<file path="src/rtl/dot_product_acc.sv">
// Serial signed dot-product engine: one signed array multiplier feeding an
// accumulator. LEN operand pairs are accepted over a valid/ready input, and
// their summed products leave on a valid/ready output.

// Combinational signed M x N array multiplier built from shifted partial-product rows.
module mult_mnbit_signed #(
   parameter int M = 4,
   parameter int N = 4
) (
   input  logic [M-1:0]   a,
   input  logic [N-1:0]   b,
   output logic [M+N-1:0] p
);
   localparam int PW = M + N;

   logic [PW-1:0] a_ext;

   assign a_ext = PW'($signed(a));

   genvar gi;
   generate
      for (gi = 0; gi < N; gi++) begin : g_row
         logic [PW-1:0] row;
         logic [PW-1:0] part;
         if (gi == N - 1) begin : g_neg
            // The MSB of b has weight -2^(N-1), so its row is subtracted.
            assign row = b[gi] ? (~(a_ext << gi) + PW'(1)) : '0;
         end else begin : g_pos
            assign row = b[gi] ? (a_ext << gi) : '0;
         end
         if (gi == 0) begin : g_first
            assign part = row;
         end else begin : g_chain
            assign part = g_row[gi-1].part + row;
         end
      end
   endgenerate

   assign p = g_row[N-1].part;
endmodule

module dot_product_acc #(
   parameter int W   = 4,
   parameter int LEN = 4,
   localparam int ACC_W = 2 * W + $clog2(LEN),
   localparam int CW    = $clog2(LEN + 1)
) (
   input  logic             clk,
   input  logic             rst,
   input  logic             in_valid,
   output logic             in_ready,
   input  logic [W-1:0]     a,
   input  logic [W-1:0]     b,
   output logic             out_valid,
   input  logic             out_ready,
   output logic [ACC_W-1:0] out_data,
   output logic [CW-1:0]    term_cnt
);
   typedef enum logic {
      S_ACCUM = 1'b0,
      S_DONE  = 1'b1
   } state_t;

   localparam logic [CW-1:0] LAST_CNT = CW'(LEN - 1);

   state_t                  state_reg, state_next;
   logic signed [ACC_W-1:0] acc_reg, acc_next;
   logic signed [ACC_W-1:0] out_data_reg, out_data_next;
   logic [CW-1:0]           cnt_reg, cnt_next;
   logic [2*W-1:0]          prod;
   logic signed [ACC_W-1:0] prod_ext;
   logic signed [ACC_W-1:0] sum;

   mult_mnbit_signed #(
      .M(W),
      .N(W)
   ) u_mult (
      .a(a),
      .b(b),
      .p(prod)
   );

   // Sign-extend the full-precision product so the sum never overflows.
   assign prod_ext = ACC_W'($signed(prod));
   assign sum      = acc_reg + prod_ext;

   assign out_data = out_data_reg;
   assign term_cnt = cnt_reg;

   // Next-state, accumulate and handshake logic; in_ready is gated off during reset.
   always_comb begin
      state_next    = state_reg;
      acc_next      = acc_reg;
      cnt_next      = cnt_reg;
      out_data_next = out_data_reg;
      in_ready      = 1'b0;
      out_valid     = 1'b0;
      case (state_reg)
         S_ACCUM: begin
            in_ready = ~rst;
            if (in_valid) begin
               acc_next = sum;
               cnt_next = cnt_reg + CW'(1);
               if (cnt_reg == LAST_CNT) begin
                  out_data_next = sum;
                  state_next    = S_DONE;
               end
            end
         end
         S_DONE: begin
            out_valid = 1'b1;
            if (out_ready) begin
               acc_next   = '0;
               cnt_next   = '0;
               state_next = S_ACCUM;
            end
         end
         default: begin
            state_next = S_ACCUM;
         end
      endcase
   end

   // State and datapath registers; reset discards any partial sum.
   always_ff @(posedge clk) begin
      if (rst) begin
         state_reg    <= S_ACCUM;
         acc_reg      <= '0;
         cnt_reg      <= '0;
         out_data_reg <= '0;
      end else begin
         state_reg    <= state_next;
         acc_reg      <= acc_next;
         cnt_reg      <= cnt_next;
         out_data_reg <= out_data_next;
      end
   end
endmodule

</file>
<file path="config.mk">
export PLATFORM = asap7
export DESIGN_NAME = dot_product_acc
export DESIGN_NICKNAME = d
export VERILOG_FILES = /design/src/rtl/dot_product_acc.sv
export SDC_FILE = /design/constraint.sdc
export NUM_CORES = 1
export LEC_CHECK = 0
export BUFFER_PORTS_ARGS = -buffer_cell BUFx3_ASAP7_75t_R
export CAP_MARGIN = 40
export CORE_MARGIN = 1.5
export CORE_UTILIZATION = 60
export CORNER = TC
export CTS_BUF_LIST = BUFx4_ASAP7_75t_R
export DETAILED_ROUTE_END_ITERATION = 6
export PLACE_DENSITY_LB_ADDON = 0.1
export SLEW_MARGIN = 10
export SYNTH_ARGS = -nofsm -noshare
export SYNTH_HDL_FRONTEND = slang
export SYNTH_SLANG_ARGS = --single-unit
</file>
<file path="constraint.sdc">
# times in ps, capacitances in fF
create_clock -name clk -period 947 [get_ports clk]
set_input_delay 189.4 -clock clk [delete_from_list [all_inputs] [get_ports clk]]
set_output_delay 189.4 -clock clk [all_outputs]
set_load 10 [all_outputs]
</file>
<file path="asap7_excerpts/config.mk">
# Some lines of asap7/config.mk
# The design's config.mk overrides what is set with ?=.
export DONT_USE_CELLS          = *x1p*_ASAP7* *xp*_ASAP7*
export DONT_USE_CELLS          += SDF* ICG*
export MIN_ROUTING_LAYER       ?= M2
export MIN_CLK_ROUTING_LAYER   ?= M4
export MAX_ROUTING_LAYER       ?= M7
</file>
<file path="asap7_excerpts/tech.lef">
# Some lines of asap7/lef/asap7_tech_1x_201209.lef
LAYER M2
  TYPE ROUTING ;
  DIRECTION HORIZONTAL ;
  WIDTH 0.018 ;
  PITCH 0.045 0.036 ;
END M2
LAYER M3
  TYPE ROUTING ;
  DIRECTION VERTICAL ;
  PITCH 0.036 ;
  WIDTH 0.018 ;
END M3
LAYER M4
  TYPE ROUTING ;
  DIRECTION HORIZONTAL ;
  PITCH 0.048 ;
  WIDTH 0.024 ;
END M4
LAYER M5
  TYPE ROUTING ;
  DIRECTION VERTICAL ;
  PITCH 0.048 ;
  WIDTH 0.024 ;
END M5
LAYER M6
  TYPE ROUTING ;
  DIRECTION HORIZONTAL ;
  PITCH 0.064 ;
  WIDTH 0.032 ;
END M6
LAYER M7
  TYPE ROUTING ;
  DIRECTION VERTICAL ;
  PITCH 0.064 ;
  WIDTH 0.032 ;
  TYPE ROUTING ;
  DIRECTION VERTICAL ;
END M7
# Some lines of asap7/lef/asap7sc7p5t_28_R_1x_220121a.lef
SITE asap7sc7p5t
  CLASS CORE ;
  SIZE 0.054 BY 0.270 ;
END asap7sc7p5t
</file>
<file path="asap7_excerpts/setRC.tcl">
# Some lines of asap7/setRC.tcl
# Resistance in kohm and capacitance in fF, per um of wire. Final timing uses extracted values instead.
set_layer_rc -layer M2 -resistance 4.62311E-02 -capacitance 1.84542E-01
set_layer_rc -layer M3 -resistance 3.63251E-02 -capacitance 1.53955E-01
set_layer_rc -layer M4 -resistance 2.03083E-02 -capacitance 1.89434E-01
set_layer_rc -layer M5 -resistance 1.93005E-02 -capacitance 1.71593E-01
set_layer_rc -layer M6 -resistance 1.18619E-02 -capacitance 1.76146E-01
set_layer_rc -layer M7 -resistance 1.25311E-02 -capacitance 1.47030E-01
set_wire_rc -signal -resistance 3.23151E-02 -capacitance 1.73323E-01
set_wire_rc -clock -resistance 5.13971E-02 -capacitance 1.44549E-01
</file>
<file path="asap7_excerpts/cells.lib">
/* An excerpt, not the whole library; the values are those that the flow read. Cells: for some kinds
   of gate, the type with the most total area after synthesis of run 1. Some cells of the worst
   setup path after synthesis of run 1 are included. Some of that path's arcs have their delay
   table, with only the index points near the path's slews and loads. Where several tables fit an
   arc's edges, the slowest sets its delay; tables that set no delay on this path are left out.
   Further tables are examples, with their first few index points only. All files have the units and
   conditions of the first. Everything else is left out. */
/* asap7/lib/NLDM/asap7sc7p5t_AO_RVT_TT_nldm_211120.lib.gz */
library (asap7sc7p5t_AO_RVT_TT_nldm_211120) {
  delay_model : table_lookup;
  capacitive_load_unit (1,ff);
  leakage_power_unit : "1pW";
  time_unit : "1ps";
  voltage_unit : "1V";
  nom_temperature : 25;
  nom_voltage : 0.7;
  operating_conditions (PVT_0P7V_25C) {
    process : 1;
    temperature : 25;
    voltage : 0.7;
  }
  lu_table_template (delay_template_7x7_x1) {
    variable_1 : input_net_transition;
    variable_2 : total_output_net_capacitance;
  }
  cell (AO21x1_ASAP7_75t_R) {
    area : 0.08748;
    pin (Y) {
      direction : output;
      function : "(A1 * A2) + (B)";
      max_capacitance : 46.08;
      timing () {
        related_pin : "B";
        timing_sense : positive_unate;
        timing_type : combinational;
        when : "(!A1 * A2)";
        cell_rise (delay_template_7x7_x1) {
          index_1 ("10, 20");
          index_2 ("0.72, 1.44, 2.88, 5.76");
          values ( \
            "15.5146, 18.6053, 24.4576, 35.9069", \
            "18.483, 21.5831, 27.4473, 38.9215" \
          );
        }
      }
    }
    pin (A1) {
      direction : input;
      capacitance : 0.556025;
    }
    pin (A2) {
      direction : input;
      capacitance : 0.57002;
    }
    pin (B) {
      direction : input;
      capacitance : 0.570737;
    }
  }
}
/* asap7/lib/NLDM/asap7sc7p5t_INVBUF_RVT_TT_nldm_220122.lib.gz */
library (asap7sc7p5t_INVBUF_RVT_TT_nldm_211120) {
  lu_table_template (delay_template_7x7_x1) {
    variable_1 : input_net_transition;
    variable_2 : total_output_net_capacitance;
  }
  cell (INVx1_ASAP7_75t_R) {
    area : 0.04374;
    leakage_power () {
      value : 51.1588;
    }
    pin (Y) {
      direction : output;
      function : "!A";
      max_capacitance : 46.08;
      timing () {
        related_pin : "A";
        timing_sense : negative_unate;
        timing_type : combinational;
        cell_rise (delay_template_7x7_x1) {
          index_1 ("20, 40, 80, 160");
          index_2 ("0.72, 1.44, 2.88");
          values ( \
            "11.5932, 15.2686, 21.1646", \
            "15.6899, 20.6986, 28.2361", \
            "21.0838, 28.1233, 38.7407", \
            "28.5652, 38.3047, 53.061" \
          );
        }
      }
    }
    pin (A) {
      direction : input;
      capacitance : 0.619928;
    }
  }
}
/* asap7/lib/NLDM/asap7sc7p5t_OA_RVT_TT_nldm_211120.lib.gz */
library (asap7sc7p5t_OA_RVT_TT_nldm_211120) {
  lu_table_template (delay_template_7x7_x1) {
    variable_1 : input_net_transition;
    variable_2 : total_output_net_capacitance;
  }
  cell (OA21x2_ASAP7_75t_R) {
    area : 0.10206;
    pin (Y) {
      direction : output;
      function : "(A1 * B) + (A2 * B)";
      max_capacitance : 92.16;
      timing () {
        related_pin : "A1";
        timing_sense : positive_unate;
        timing_type : combinational;
        cell_fall (delay_template_7x7_x1) {
          index_1 ("20, 40");
          index_2 ("1.44, 2.88");
          values ( \
            "27.6404, 31.1131", \
            "32.2388, 35.7356" \
          );
        }
      }
    }
    pin (A1) {
      direction : input;
      capacitance : 0.554684;
    }
    pin (A2) {
      direction : input;
      capacitance : 0.584891;
    }
    pin (B) {
      direction : input;
      capacitance : 0.572654;
    }
  }
}
/* asap7/lib/NLDM/asap7sc7p5t_SEQ_RVT_TT_nldm_220123.lib */
library (asap7sc7p5t_SEQ_RVT_TT_nldm_220123) {
  power_lut_template (passive_power_template_7x1) {
    variable_1 : input_transition_time;
  }
  cell (DFFHQNx1_ASAP7_75t_R) {
    area : 0.2916;
    leakage_power () {
      value : 229.737;
    }
    pin (QN) {
      direction : output;
      function : "IQN";
      max_capacitance : 46.08;
    }
    pin (CLK) {
      direction : input;
      capacitance : 0.474736;
      internal_power () {
        when : "(!D * !QN)";
        fall_power (passive_power_template_7x1) {
          index_1 ("5, 10");
          values ( \
            "0.573837, 0.570405" \
          );
        }
      }
    }
    pin (D) {
      direction : input;
      capacitance : 0.558822;
    }
    ff (IQN,IQNN) {
      clocked_on : "CLK";
      next_state : "!D";
    }
  }
}
/* asap7/lib/NLDM/asap7sc7p5t_SIMPLE_RVT_TT_nldm_211120.lib.gz */
library (asap7sc7p5t_SIMPLE_RVT_TT_nldm_211120) {
  lu_table_template (delay_template_7x7_x1) {
    variable_1 : input_net_transition;
    variable_2 : total_output_net_capacitance;
  }
  cell (AND2x2_ASAP7_75t_R) {
    area : 0.08748;
    leakage_power () {
      value : 149.786;
    }
    pin (Y) {
      direction : output;
      function : "(A * B)";
      max_capacitance : 92.16;
    }
    pin (A) {
      direction : input;
      capacitance : 0.483326;
    }
    pin (B) {
      direction : input;
      capacitance : 0.526322;
    }
  }
  cell (FAx1_ASAP7_75t_R) {
    area : 0.20412;
    leakage_power () {
      value : 212.189;
    }
    pin (CON) {
      direction : output;
      function : "(!A * !B) + (!A * !CI) + (!B * !CI)";
      max_capacitance : 46.08;
      timing () {
        related_pin : "CI";
        timing_sense : negative_unate;
        timing_type : combinational;
        when : "(!A * B)";
        cell_rise (delay_template_7x7_x1) {
          index_1 ("10, 20");
          index_2 ("2.88, 5.76, 11.52");
          values ( \
            "37.3081, 60.1437, 105.255", \
            "40.3977, 63.193, 108.287" \
          );
        }
      }
    }
    pin (SN) {
      direction : output;
      function : "(A * B * !CI) + (A * !B * CI) + (!A * B * CI) + (!A * !B * !CI)";
      max_capacitance : 46.08;
    }
    pin (A) {
      direction : input;
      capacitance : 1.82696;
    }
    pin (B) {
      direction : input;
      capacitance : 1.99671;
    }
    pin (CI) {
      direction : input;
      capacitance : 1.49446;
    }
  }
  cell (NAND2x1_ASAP7_75t_R) {
    area : 0.08748;
    leakage_power () {
      value : 91.2355;
    }
    pin (Y) {
      direction : output;
      function : "(!A) + (!B)";
      max_capacitance : 46.08;
    }
    pin (A) {
      direction : input;
      capacitance : 0.990183;
    }
    pin (B) {
      direction : input;
      capacitance : 0.990331;
    }
  }
  cell (XNOR2x1_ASAP7_75t_R) {
    area : 0.17496;
    pin (Y) {
      direction : output;
      function : "(A * B) + (!A * !B)";
      max_capacitance : 46.08;
      timing () {
        related_pin : "B";
        timing_sense : positive_unate;
        timing_type : combinational;
        when : "A";
        cell_rise (delay_template_7x7_x1) {
          index_1 ("5, 10, 20");
          index_2 ("0.72, 1.44");
          values ( \
            "19.3658, 21.4455", \
            "20.511, 22.589", \
            "22.8288, 24.8575" \
          );
        }
      }
    }
    pin (A) {
      direction : input;
      capacitance : 1.51956;
    }
    pin (B) {
      direction : input;
      capacitance : 1.51635;
    }
  }
}
</file>
# [Yosys cells after proc, flatten, opt, wreduce, memory -nomap -nowiden]
# Index checks and enable logic that the tools add are counted.
# Widths: inputs -> output; s select.
[totals] mem_bits_rw=0 rom_bits=0 input_bits=12 wordCells=34 n_memories=0 regBits=24 output_inout_bits=15 latch_bits=0
[classes] add_sub_neg=6 n_eq_ne=3 reduce_logical=2 div_mod_pow=0 magnitude_cmp=0 n_mux=16 multipliers=0 shift=0 bitwise=3
[ops] op="$mux 8" count=4
[ops] op="$add 8x8->8" count=3
[ops] op="$mux 10" count=2
[ops] op="$pmux 10 s2" count=1
[ops] op="$add 10x8->10" count=1
[ops] op="$add 8x1->8 const B" count=1
[ops] op="$not 8->8" count=1
[ops] op="$mux 3" count=2
[ops] op="$pmux 3 s2" count=1
[ops] op="$mux 1" count=5
[ops] op="$ne 2x2->1 const B" count=2
[ops] op="$add 3x1->3 const B" count=1
[ops] op="$eq 3x2->1 const B" count=1
[ops] op="$reduce_and 3->1" count=1
[ops] op="$not 1->1" count=2
[ops] op="$pmux 1 s2" count=1
[ops] op="$reduce_and 2->1" count=1

# [Depth between registers and ports, before layout]
# Gate-level depths: netlist of run 1.
[depth] word_depth=7 mapped_depth=19 ltp_nobuf=18

# [Hierarchy]
# Synthesis of run 1 repeated with hierarchy kept, for this count alone.
[hier_totals] cells_unflattened=278 hier_area_um2=33.184
[by_module_without_submodules] mod="dot_product_acc" n_inst=1 seq_area_each_um2=6.998 area_per_inst_um2=23.343 cells_per_inst=190
[by_module_without_submodules] mod="mult_mnbit_signed" n_inst=1 seq_area_each_um2=0.000 area_per_inst_um2=9.842 cells_per_inst=88

# [Least setup slack after synthesis of run 1]
# No wires, ideal clock.
[synth_path] path_kind="input port to flip-flop" startpoint="input port a[0]" endpoint="register acc_reg[9]" t_required_ps=926.5 t_arrival_ps=747.8 setup_ps=20.5 path_stages=15 n_path_buf=1 setup_slack_ps=178.7 cell_sequence="BUFx2 > OA21x2 > OR3x1 > FAx1 > FAx1 > FAx1 > INVx1 > FAx1 > INVx1 > FAx1 > INVx1 > AND5x1 > AO21x1 > XNOR2x1 > AO32x1"
[synth_via] elab_chain_len=7 elab_cells_between_ends=12 cone_classes="add/sub: 5; mux: 6; bitwise: 1"
[synth_rtl] element="start: declaration" line_no="52" text="input logic [W-1:0] a,"
[synth_rtl] element="$mux 8 / $not 8->8 (equally long branches)" line_no="29, 27"
[synth_rtl] element="$add 8x8->8 / $add 8x1->8 (equally long branches)" line_no="34, 27"
[synth_rtl] element="$add 8x8->8 / $mux 8 (equally long branches)" line_no="34, 27"
[synth_rtl] element="$add 8x8->8 (*)" line_no="34" text="assign part = g_row[gi-1].part + row;"
[synth_rtl] element="$add 10x8->10 (*)" line_no="85" text="assign sum = acc_reg + prod_ext;"
[synth_rtl] element="$mux 10 (*)" line_no="101" text="if (in_valid) begin"
[synth_rtl] element="$pmux 10 s2 (*)" line_no="98" text="case (state_reg)"
[synth_rtl] element="end signal: assignment" line_no="133" text="acc_reg <= acc_next;"
[synth_rtl] element="end: declaration" line_no="67" text="logic signed [ACC_W-1:0] acc_reg, acc_next;"
# Every way passes the cells marked *; elsewhere a longest branch is shown, timed or not. The select of a mux whose other input is x is not followed.
# A chain may end at the register's enable or synchronous reset.

# [Final worst setup path of run 1]
# Ends and elaborated chain as after synthesis.

# [The excerpt's cells in the synthesized netlist of run 1]
[synth_cell_usage] cell="DFFHQNx1" count=24 area_um2=6.998
[synth_cell_usage] cell="FAx1" count=14 area_um2=2.858
[synth_cell_usage] cell="INVx1" count=50 area_um2=2.187
[synth_cell_usage] cell="AND2x2" count=23 area_um2=2.012
[synth_cell_usage] cell="NAND2x1" count=15 area_um2=1.312
[synth_cell_usage] cell="AO21x1" count=10 area_um2=0.875
[synth_cell_usage] cell="XNOR2x1" count=4 area_um2=0.700
[synth_cell_usage] cell="OA21x2" count=6 area_um2=0.612
[synth_cell_usage] cell="other types (26)" count=90 area_um2=10.541
[synth_cell_usage] cell="all cells" count=236 area_um2=28.096

# [Cell delays on the worst setup path before layout of run 1]
# No wires, ideal clock.
[synth_launch] path_kind="input port to flip-flop" input_arrival_ps=189.4
[synth_arcs] cell="BUFx2" pins="A -> Y" edges="fall -> fall" in_slew_ps=0.0 load_fF=6.44 cell_delay_ps=26.2 t_out_ps=215.6
[synth_arcs] cell="OA21x2" pins="A1 -> Y" edges="fall -> fall" in_slew_ps=25.8 load_fF=0.55 cell_delay_ps=26.8 t_out_ps=242.4
[synth_arcs] cell="OR3x1" pins="C -> Y" edges="fall -> fall" in_slew_ps=8.6 load_fF=1.49 cell_delay_ps=32.6 t_out_ps=275.0
[synth_arcs] cell="FAx1" pins="CI -> CON" edges="fall -> rise" in_slew_ps=17.3 load_fF=3.91 cell_delay_ps=47.7 t_out_ps=322.7
[synth_arcs] cell="FAx1" pins="CON -> SN" edges="rise -> fall" in_slew_ps=86.1 load_fF=1.49 cell_delay_ps=31.7 t_out_ps=354.4
[synth_arcs] cell="FAx1" pins="CI -> SN" edges="fall -> fall" in_slew_ps=40.6 load_fF=3.92 cell_delay_ps=108.0 t_out_ps=462.4
[synth_arcs] cell="FAx1" pins="B -> CON" edges="fall -> rise" in_slew_ps=84.9 load_fF=0.84 cell_delay_ps=43.0 t_out_ps=505.4
[synth_arcs] cell="FAx1" pins="CON -> SN" edges="rise -> fall" in_slew_ps=52.6 load_fF=0.62 cell_delay_ps=19.3 t_out_ps=524.7
[synth_arcs] cell="INVx1" pins="A -> Y" edges="fall -> rise" in_slew_ps=35.6 load_fF=2.00 cell_delay_ps=22.3 t_out_ps=547.0
[synth_arcs] cell="FAx1" pins="B -> CON" edges="rise -> fall" in_slew_ps=26.3 load_fF=1.75 cell_delay_ps=28.6 t_out_ps=575.6
[synth_arcs] cell="INVx1" pins="A -> Y" edges="fall -> rise" in_slew_ps=41.0 load_fF=1.49 cell_delay_ps=21.2 t_out_ps=596.7
[synth_arcs] cell="FAx1" pins="CI -> CON" edges="rise -> fall" in_slew_ps=24.1 load_fF=1.99 cell_delay_ps=27.8 t_out_ps=624.5
[synth_arcs] cell="INVx1" pins="A -> Y" edges="fall -> rise" in_slew_ps=40.0 load_fF=0.47 cell_delay_ps=13.9 t_out_ps=638.4
[synth_arcs] cell="AND5x1" pins="C -> Y" edges="rise -> rise" in_slew_ps=15.3 load_fF=0.56 cell_delay_ps=40.0 t_out_ps=678.4
[synth_arcs] cell="AO21x1" pins="B -> Y" edges="rise -> rise" in_slew_ps=15.7 load_fF=1.51 cell_delay_ps=20.6 t_out_ps=699.0
[synth_arcs] cell="XNOR2x1" pins="B -> Y" edges="rise -> rise" in_slew_ps=18.1 load_fF=0.96 cell_delay_ps=23.1 t_out_ps=722.1
[synth_arcs] cell="AO32x1" pins="A2 -> Y" edges="rise -> rise" in_slew_ps=22.0 load_fF=0.56 cell_delay_ps=25.7 t_out_ps=747.8
[synth_capture] t_arrival_ps=747.8 t_required_ps=926.5 setup_slack_ps=178.7

==> impl_metrics.csv, run 1 <==
group,metric,value,unit
yosys,yosys_warnings,1,
grt,grt_pass1_vias,1881,
sta,final.setup.tns,0,ps
yosys,synth_cells,236,
yosys,yosysTopAreaCell,"DFFHQNx1",
cells_and_area,nets,281,
sta,whs,66.9,ps
place,portBuffers,26,
clock_tree,htreeDepth,1,
grt,grt_pass1_wl,803,um
die,pin_count,27,
die,die_x,9.84,um
outcome,status,"completed",
clock_tree,clkLatencyLatePin,55,ps
clock_tree,root_buffer,"BUFx4",
worst_setup_path,path_common_cell,"FAx1",
die,die_h,9.84,um
yosys,synth_area_leaders,"DFFHQNx1 (25%), FAx1 (10%), INVx1 (7.8%)",
grt,grt_use_total,6.11,%
routing,wl_m3,233,um
sta,worst_slew_pin_slew,137,ps
clock_tree,cts_buffers,3,
sta,setup_viol,0,
yosys,synth-seq-cells,24,
sta,rsz0062_at_grt,"false",
sta,fin_crit,753,ps
worst_setup_path,end_kind,"flip-flop",
cells_and_area,diodes,0,
yosys,syn_nets,262,
sta,clock_skew,3.95,ps
yosys,seq_area_frac_synth,24.9,%
routing,ant_nets,0,
pwr,leakagePower,25.5,nW
die,die_area,96.9,um^2
clock_tree,cts_tree,"built",
die,std_cell_rows,24,
clock_tree,clock_path_buffers,2,
sta,period_share,79.5,%
yosys,syn_area,28.1,um^2
yosys,async_flop_share,0,%
worst_setup_path,arrival,796,ps
yosys,synthFlopType,"DFFHQNx1",
routing,wl_per_cell,1.52,um
sta,hold_violations,0,
pwr,switching_share,37.9,%
pwr,vdd_drop_max,1.12,mV
sta,max_freq,1330,MHz
clock_tree,cts.sinks,24,
pwr,p_int,0.0712,mW
clock_tree,cts_resized,0,
cells_and_area,area_growth,10.4,%
place,hpwl,371,um
yosys,syn_area_per_cell,0.119,um^2
pwr,power_frac_seq,34.6,%
worst_setup_path,required,989,ps
pwr,p_per_area,3700,mW/mm^2
cells_and_area,drive_gt1_share,33.9,%
min_path,min_path_type,"flip-flop to flip-flop",
routing,via_count,1935,
cells_and_area,fill_cells,257,
die,coreArea,44.1,um^2
grt,overflow,0,
place,place_congestion,0.505,
cells_and_area,utilization,70.4,%
worst_setup_path,critical_path_class,"input port to flip-flop",
grt,grt_max_degree,24,
clock_tree,path_clk_slew,27,ps
routing,finalWirelength,459,um
pwr,p_clk_share,13.8,%
routing,wl_m2,169,um
clock_tree,hold_buffers,0,
worst_setup_path,slowest_stage,"FAx1",
clock_tree,postCtsSetupRepairBufs,0,
routing,dr.max_layer_used,"M5",
routing,dr.pass1.iters,4,
routing,drcViolationCount,0,
die,initial_utilization,63.7,%
routing,drt-initial-drc-count,14,
yosys,synth_cell_types,34,
worst_setup_path,crit_fanout,13,
yosys,synth_top_area_share,24.9,%
worst_setup_path,worstSetupStartpointType,"input port",
sta,relSlewSlack,57.0,%
worst_setup_path,crit_chain,"BUFx3 > NOR3x2 > OR3x1 > FAx1 > FAx1 > FAx1 > INVx1 > FAx1 > INVx1 > FAx1 > INVx1 > AND5x1 > AO21x1 > XNOR2x1 > AO32x1",
pwr,p_sw,0.0435,mW
routing,m4_length,34,um
routing,via_per_inst,6.41,
worst_setup_path,slowest_delay,116,ps
job,cap_violations,0,
sta,maxSlewViolCount,0,
pwr,comb_power_share,51.6,%
## synthesized netlist by cell type, types with 4 or more instances
| library cell | count |
|---|---|
| NOR2x1 | 7 |
| OA21x2 | 6 |
| AND4x1 | 6 |
| BUFx2 | 7 |
| FAx1 | 14 |
| OA211x2 | 8 |
| NAND2x1 | 15 |
| AO21x1 | 10 |
| XNOR2x1 | 4 |
| INVx1 | 50 |
| DFFHQNx1 | 24 |
| OR3x1 | 6 |
| AOI21x1 | 4 |
| XNOR2x2 | 7 |
| AND3x1 | 7 |
| AND2x2 | 23 |
| AO32x1 | 10 |
## layer usage
metal  vias up  track usage (%)
M5           0             2.10
M7           -                0
M3          92             12.6
M4          21             2.03
M2        1051             12.8
M1         771                -
M6           0                0
## cells in the final DEF, fill, tap and decap left out, types with 2 or more instances in the layout
cell / Yosys / layout
INVx1: 50 / 50
BUFx3: 1 / 26
DFFHQNx1: 24 / 24
AND2x2: 23 / 23
NAND2x1: 15 / 15
FAx1: 14 / 14
AO21x1: 10 / 10
AO32x1: 10 / 10
OA211x2: 8 / 8
NOR2x1: 7 / 7
XNOR2x2: 7 / 7
AND3x1: 7 / 7
AND4x1: 6 / 6
OA21x2: 6 / 6
OR3x1: 6 / 6
XNOR2x1: 4 / 4
AOI21x1: 4 / 4
AOI211x1: 3 / 3
XOR2x2: 3 / 3
BUFx4: 0 / 3
MAJx2: 2 / 2
OA22x2: 2 / 2
OAI21x1: 2 / 2
OR4x1: 2 / 2
OR2x2: 2 / 2
## metrics by stage
| step | area [um^2] | setup WS [ps] | cells | total power [mW] |
|---|---|---|---|---|
| floorplan | 28.1 | 179 | 236 | 0.0946 |
| global placement | 30.6 | 151 | 298 | 0.100 |
| detailed placement | 30.6 | 132 | 298 | 0.100 |
| CTS | 31.0 | 194 | 302 | 0.115 |
| global route | 31.0 | 174 | 302 | 0.119 |
| finish | 31.0 | 194 | 302 | 0.115 |
## worst paths after layout
path,from,to,slack [ps],depth (start not counted)
worst min-delay path,out_data[8],out_data[8],67,2
worst max register to register,acc_reg[0],acc_reg[9],463,17
worst max-delay path,a[0],acc_reg[9],194,15
worst min register to register,out_data[8],out_data[8],67,2
## worst max-delay path: cells and delay by family
family / cells / cell delay (ps)
adders and majority gates: 5 / 338
AOI/OAI and AO/OA: 2 / 47
and+or+nand+nor: 3 / 106
xor gates and xnor gates: 1 / 24
buffers and inverters: 4 / 88
## final cells by class
type	count	area [um^2]	share of cell area (%)
sequential	24	7.00	22.6
inverter	50	2.19	7.05
tap	48	1.40	4.51
multi-input combinational	150	17.8	57.3
timing repair buffer	26	2.27	7.33
clock buffer	3	0.306	0.987
clock inverter	1	0.0729	0.235
## kinds of logic (layout without fill, tap and decap cells)
family,count (synthesis),count (layout),share of synthesized area (%)
AO/OA/AOI/OAI,47,47,19.5
XOR/XNOR,14,14,8.20
adder cells (fa/ha/maj),16,16,11.1
buffers and inverters,62,80,11.8
flip-flops,24,24,24.9
AND/OR/NAND/NOR,73,73,24.5
## power by group through the flow
stage	logic (mW)	registers, mW	clock network [mW]
2_1_floorplan	0.0539	0.0407	0
3_3_place_gp	0.0590	0.0410	0
3_5_place_dp	0.0592	0.0411	0
4_1_cts	0.0595	0.0397	0.0159
5_1_grt	0.0620	0.0400	0.0168
6_report	0.0592	0.0397	0.0158
(Power assumes the default switching activity.)
==> run 2: changes to the inputs <==
==> constraint.sdc (replaced) <==
# times in ps, capacitances in fF
create_clock -name clk -period 740 [get_ports clk]
set_input_delay 148 -clock clk [delete_from_list [all_inputs] [get_ports clk]]
set_output_delay 148 -clock clk [all_outputs]
set_load 10 [all_outputs]
==> run 2 against run 1 <==
Die area stayed put. Wire length increased by 0.22%. First-iteration DRC count grew to 3.5 times the previous value. Via count increased by 1.4%. Core utilization increased by 0.36 points. Flip-flop and latch count unchanged. Clock skew down 1.5 ps. Setup slack worse by 140 ps. Largest cell class unchanged. Highest routed layer unchanged.
==> impl_metrics.csv, run 2 (same netlist as run 1, synthesis figures left out) <==
group,metric,value,unit
sta,clock_skew,2.44,ps
place,dp.cells,300,
place,place_ws,-18.6,ps
worst_setup_path,critPathCapture,"acc_reg[9]",
sta,setup_ws,49.0,ps
routing,wl_per_cell,1.51,um
die,die_h,9.84,um
die,coreArea,44.1,um^2
grt,grt_pass1_vias,1833,
routing,ant_nets,0,
sta,whs,65.9,ps
worst_setup_path,r2r-end,"acc_reg[9]",
die,die_x,9.84,um
worst_setup_path,r2r_cells,17,
worst_setup_path,arrival,734,ps
clock_tree,cts_resized,0,
routing,drt-initial-drc-count,49,
sta,period_share,93.4,%
min_path,whs_path_depth,2,
min_path,min_path_type,"flip-flop to flip-flop",
routing,via_per_inst,6.45,
worst_setup_path,crit_start,"a[1]",
die,initial_utilization,63.7,%
worst_setup_path,critical_path_class,"input port to flip-flop",
grt,grt_use_total,5.98,%
cells_and_area,drive_gt1_share,34.4,%
worst_setup_path,slowest_delay,115,ps
clock_tree,hold_buffers,0,
pwr,vdd_drop_max,1.22,mV
die,pin_count,27,
grt,overflow,0,
sta,rsz0062_at_grt,"false",
sta,relSlewSlack,56.2,%
worst_setup_path,path_common_cell,"FAx1",
routing,finalWirelength,460,um
cells_and_area,layout_common_cells,"INVx1 (50), BUFx3 (28), DFFHQNx1 (24), AND2x2 (23), NAND2x1 (15)",
clock_tree,root_buffer,"BUFx4",
outcome,status,"completed",
worst_setup_path,r2r_start,"acc_reg[0]",
clock_tree,path_clk_slew,26,ps
worst_setup_path,end_kind,"flip-flop",
cells_and_area,stdcell_count,304,
cells_and_area,diodes,0,
clock_tree,cts_buffers,3,
routing,via_count,1962,
place,place_congestion,0.510,
die,std_cell_rows,24,
worst_setup_path,reg2reg_slack,256,ps
sta,setup_viol,0,
clock_tree,clock_path_buffers,2,
routing,dr.pass1.iters,3,
worst_setup_path,required,783,ps
sta,hold_violations,0,
cells_and_area,final_common_cell,"INVx1",
cells_and_area,area_growth,11.0,%
pwr,p_per_area,4700,mW/mm^2
clock_tree,postCtsSetupRepairBufs,0,
worst_setup_path,crit_chain,"BUFx3 > OA21x2 > OR3x1 > FAx1 > FAx1 > FAx1 > INVx1 > FAx1 > INVx1 > FAx1 > INVx1 > AND5x1 > AO21x1 > XNOR2x1 > AO32x1",
worst_setup_path,worstSetupStartpointType,"input port",
routing,drcViolationCount,0,
cells_and_area,nets,283,
job,cap_violations,0,
place,portBuffers,26,
sta,max_freq,1450,MHz
cells_and_area,final_cell_area,31.2,um^2
pwr,leakagePower,25.7,nW
sta,worst_slew_pin_slew,140,ps
sta,fin_crit,691,ps
grt,grt_max_degree,24,
clock_tree,clkLatencyLatePin,53,ps
grt,grt_pass1_wl,788,um
clock_tree,cts_tree,"built",
place,hpwl,375,um
clock_tree,cts.sinks,24,
sta,maxSlewViolCount,0,
worst_setup_path,crit_fanout,6,
place,placed_cell_area,30.8,um^2
clock_tree,htreeDepth,1,
worst_setup_path,slowest_stage,"FAx1",
die,die_area,96.9,um^2
==> run 2: worst min-delay path by stage <==
stage	startpoint	end	slack [ps]
floorplan	out_data[8]	out_data[8]	64
global placement	out_data[8]	out_data[8]	66
detailed placement	out_data[8]	out_data[8]	67
CTS	out_data[8]	out_data[8]	67
global route	out_data[8]	out_data[8]	70
finish	out_data[8]	out_data[8]	66
==> run 2: final cells by class <==
cell class              count  area [um^2]
multi-input cells         150         17.8
fillers                   251         12.9
flip-flops and latches     24         7.00
repair buffers             28         2.45
inverters                  50         2.19
well taps                  48         1.40
clock buffers               3        0.306
clock inverters             1       0.0583
==> run 2: through the flow <==
step / utilization [%] / power (mW) / TNS [ps]
2_1_floorplan: - / 0.121 / 0
3_3_place_gp: 69.9 / 0.128 / -3.94
3_5_place_dp: 69.9 / 0.129 / -42.2
4_1_cts: 70.7 / 0.147 / 0
5_1_grt: 70.7 / 0.152 / 0
6_report: 70.7 / 0.147 / 0
==> run 2: power by group <==
part / internal (mW) / switching [mW] / total [mW]
clock network: 0.00776 / 0.0118 / 0.0195
logic: 0.0366 / 0.0395 / 0.0762
registers: 0.0467 / 0.00410 / 0.0508
==> run 2: layer usage <==
| metal | GRT usage (%) | up-vias | wire [um] |
|---|---|---|---|
| M3 | 12.2 | 104 | 231 |
| M6 | 0 | 0 | 0 |
| M4 | 2.07 | 24 | 36 |
| M2 | 13.3 | 1063 | 178 |
| M7 | 0 | - | 0 |
| M5 | 1.28 | 0 | 14 |
| M1 | - | 771 | - |
==> run 2: critical path, delay by kind of cell <==
family / cells / cell delay [ps]
compound gates: 3 / 74
xor+xnor: 1 / 24
fa+ha+maj: 5 / 331
buf+inv: 4 / 82
simple gates: 2 / 73
==> run 3: changes to the inputs <==
--- a/config.mk
+++ b/config.mk
@@ -5,6 +5,7 @@
 export SDC_FILE = /design/constraint.sdc
 export NUM_CORES = 1
 export LEC_CHECK = 0
+export ABC_AREA = 1
 export BUFFER_PORTS_ARGS = -buffer_cell BUFx3_ASAP7_75t_R
 export CAP_MARGIN = 40
 export CORE_MARGIN = 1.5
@@ -13,7 +14,9 @@
 export CTS_BUF_LIST = BUFx4_ASAP7_75t_R
 export DETAILED_ROUTE_END_ITERATION = 6
 export PLACE_DENSITY_LB_ADDON = 0.1
-export SLEW_MARGIN = 10
+export SLEW_MARGIN = 20
 export SYNTH_ARGS = -nofsm -noshare
 export SYNTH_HDL_FRONTEND = slang
+export SYNTH_HIERARCHICAL = 1
+export SYNTH_MINIMUM_KEEP_SIZE = 0
 export SYNTH_SLANG_ARGS = --single-unit
==> run 3 against run 2 <==
Sequential share of layout area decreased by 2.7 points. Cell area increased by 14%. Setup slack improved by 120 ps. Non-clock buffer count decreased by 2. Synthesized cell count increased by 18%. Wire length increased by 3.5%. Global-route usage decreased by 0.26 points. Critical endpoint is now acc_reg[7].
==> impl_metrics.csv, run 3 <==
group,metric,value,unit
yosys,syn_nets,297,
clock_tree,cts_tree,"built",
place,portBuffers,26,
clock_tree,postCtsSetupRepairBufs,0,
clock_tree,clkLatencyLatePin,54,ps
worst_setup_path,required,780,ps
min_path,hold_end,"acc_reg[6]",
cells_and_area,area_growth,10.0,%
sta,fin_crit,570,ps
yosys,synth_area_leaders,"DFFHQNx1 (22%), AOI21x1 (9.8%), INVx1 (6.8%)",
routing,drcViolationCount,0,
min_path,min_path_type,"flip-flop to flip-flop",
sta,setup_viol,0,
cells_and_area,fill_cells,300,
sta,hold_violations,0,
die,coreArea,51.2,um^2
pwr,vdd_drop_max,1.33,mV
die,pin_count,27,
die,std_cell_rows,26,
worst_setup_path,crit_chain,"BUFx3 > AND2x2 > XOR2x2 > AO32x1 > FAx1 > NOR2x1 > FAx1 > INVx1 > FAx1 > OAI21x1 > NOR2x2 > XNOR2x2 > AOI21x1 > INVx1 > AOI21x1 > XOR2x2 > OAI21x1",
job,cap_violations,0,
yosys,syn_area_per_cell,0.115,um^2
pwr,p_per_area,4960,mW/mm^2
yosys,synth-seq-cells,24,
cells_and_area,layout_common_cells,"INVx1 (50), AOI21x1 (27), BUFx3 (26), NAND2x1 (24), DFFHQNx1 (24)",
grt,grt_pass1_wl,845,um
clock_tree,cts_resized,0,
yosys,seq_area_frac_synth,21.7,%
clock_tree,path_clk_slew,25,ps
min_path,whs_path_depth,1,
yosys,synthTopCellsByCount,"INVx1 (50), AOI21x1 (27), DFFHQNx1 (24), NAND2x1 (24), NOR2x1 (21)",
clock_tree,clock_path_buffers,2,
die,die_h,10.3,um
yosys,yosysMostFrequentCell,"INVx1",
routing,ant_nets,0,
yosys,synth_cells,279,
routing,drt-initial-drc-count,18,
worst_setup_path,path_buf_inv,3,
sta,maxSlewViolCount,0,
sta,relSlewSlack,76.5,%
sta,final.setup.tns,0,ps
clock_tree,root_buffer,"BUFx4",
clock_tree,cts_buffers,3,
cells_and_area,nets,321,
cells_and_area,diodes,0,
pwr,total_power,0.176,mW
worst_setup_path,crit_cells,17,
pwr,leakagePower,29.8,nW
yosys,synth_top_area_share,21.7,%
worst_setup_path,critical_path_class,"input port to flip-flop",
clock_tree,htreeDepth,1,
worst_setup_path,worstSetupStartpointType,"input port",
routing,wl_per_cell,1.34,um
yosys,syn_area,32.2,um^2
sta,clock_skew,2.64,ps
worst_setup_path,arrival,610,ps
worst_setup_path,path_delay_family,"adder cells",
min_path,hold_start,"acc_reg[6]",
worst_setup_path,r2r_start,"acc_reg[0]",
grt,grt_max_degree,15,
worst_setup_path,r2r-end,"acc_reg[6]",
worst_setup_path,end_kind,"flip-flop",
yosys,synth_cell_types,35,
worst_setup_path,slowest_delay,64,ps
grt,grt_use_total,5.72,%
yosys,yosysTopAreaCell,"DFFHQNx1",
grt,overflow,0,
cells_and_area,drive_gt1_share,34.1,%
worst_setup_path,r2r_cells,10,
cells_and_area,final_common_cell,"INVx1",
die,initial_utilization,63.0,%
routing,finalWirelength,476,um
place,place_congestion,0.524,
clock_tree,cts.sinks,24,
sta,worst_slew_pin_slew,75.2,ps
yosys,yosys_warnings,33,
yosys,synthFlopType,"DFFHQNx1",
die,die_area,107,um^2
sta,rsz0062_at_grt,"false",
sta,max_freq,1750,MHz
routing,via_count,2093,
clock_tree,hold_buffers,0,
routing,dr.pass1.iters,4,
worst_setup_path,crit_fanout,8,
worst_setup_path,reg2reg_slack,462,ps
yosys,async_flop_share,0,%
place,hpwl,418,um
sta,period_share,77.0,%
die,die_x,10.3,um
grt,grt_pass1_vias,2001,
outcome,status,"completed",
worst_setup_path,path_common_cell,"FAx1",
routing,via_per_inst,5.91,
worst_setup_path,slowest_stage,"FAx1",
[run 3: changes by cell type after synthesis, moves of 5 or more]
cell / before / now
BUFx2: 7 / 2
AND4x1: 6 / 0
NAND2x1: 15 / 24
AOI21x1: 4 / 27
INVx2: 0 / 9
NOR2x1: 7 / 21
FAx1: 14 / 6
XOR2x2: 3 / 13
AND2x2: 23 / 13
NOR2x2: 0 / 7
AND3x1: 7 / 2
OA211x2: 8 / 1
AO32x1: 10 / 5
OAI21x1: 2 / 18
[run 3: cell type report]
| class | instances | area (um^2) | share of cell area, % |
|---|---|---|---|
| multi-input combinational | 182 | 21.0 | 59.3 |
| sequential | 24 | 7.00 | 19.7 |
| inverter | 66 | 3.28 | 9.26 |
| timing repair buffer | 26 | 2.27 | 6.42 |
| tap | 52 | 1.52 | 4.28 |
| clock buffer | 3 | 0.306 | 0.864 |
| clock inverter | 1 | 0.0583 | 0.165 |
[run 3: cell families after synthesis]
logic type	after synthesis	synth area share [%]
buffers and inverters	73	13.1
AND/OR/NAND/NOR	81	25.3
XOR/XNOR	22	11.0
adder cells (fa/ha/maj)	6	3.80
AO/OA/AOI/OAI	73	25.0
flip-flops	24	21.7
[run 3: metal layers]
metal  global-route usage, %  wire length, um  up-vias
M1                         -                -      890
M2                      13.1              193     1099
M3                      11.3              235       84
M4                      1.60               30       20
M5                      1.54               16        0
M6                         0                0        0
M7                         0                0        -
[run 3: how the worst max path moves through the flow]
stage | from | endpoint | slack, ps
final | b[0] | acc_reg[7] | 170
after global routing | a[3] | acc_reg[7] | 146
after CTS | b[0] | acc_reg[7] | 167
after detailed placement | b[0] | out_data[7] | 107
after global placement | a[3] | out_data[7] | 112
after floorplan | b[0] | acc_reg[7] | 134
[run 3: power breakdown]
group | total [mW] | switching (mW) | internal [mW] | leakage, nW
combinational | 0.105 | 0.0611 | 0.0437 | 24.1
clock | 0.0194 | 0.0116 | 0.00775 | 0.409
sequential | 0.0516 | 0.00534 | 0.0462 | 5.33
total | 0.176 | 0.0780 | 0.0977 | 29.8
[run 3: metrics by stage]
stage	std cells	cell area, um^2	hold slack [ps]	utilization, %	setup slack, ps
floorplan	279	32.2	59.3	-	134
global placement	350	35.1	64.3	68.5	112
detailed placement	350	35.1	64.3	68.5	107
CTS	354	35.4	64.2	69.3	167
global route	354	35.4	65.9	69.3	146
finish	354	35.4	63.5	69.3	170
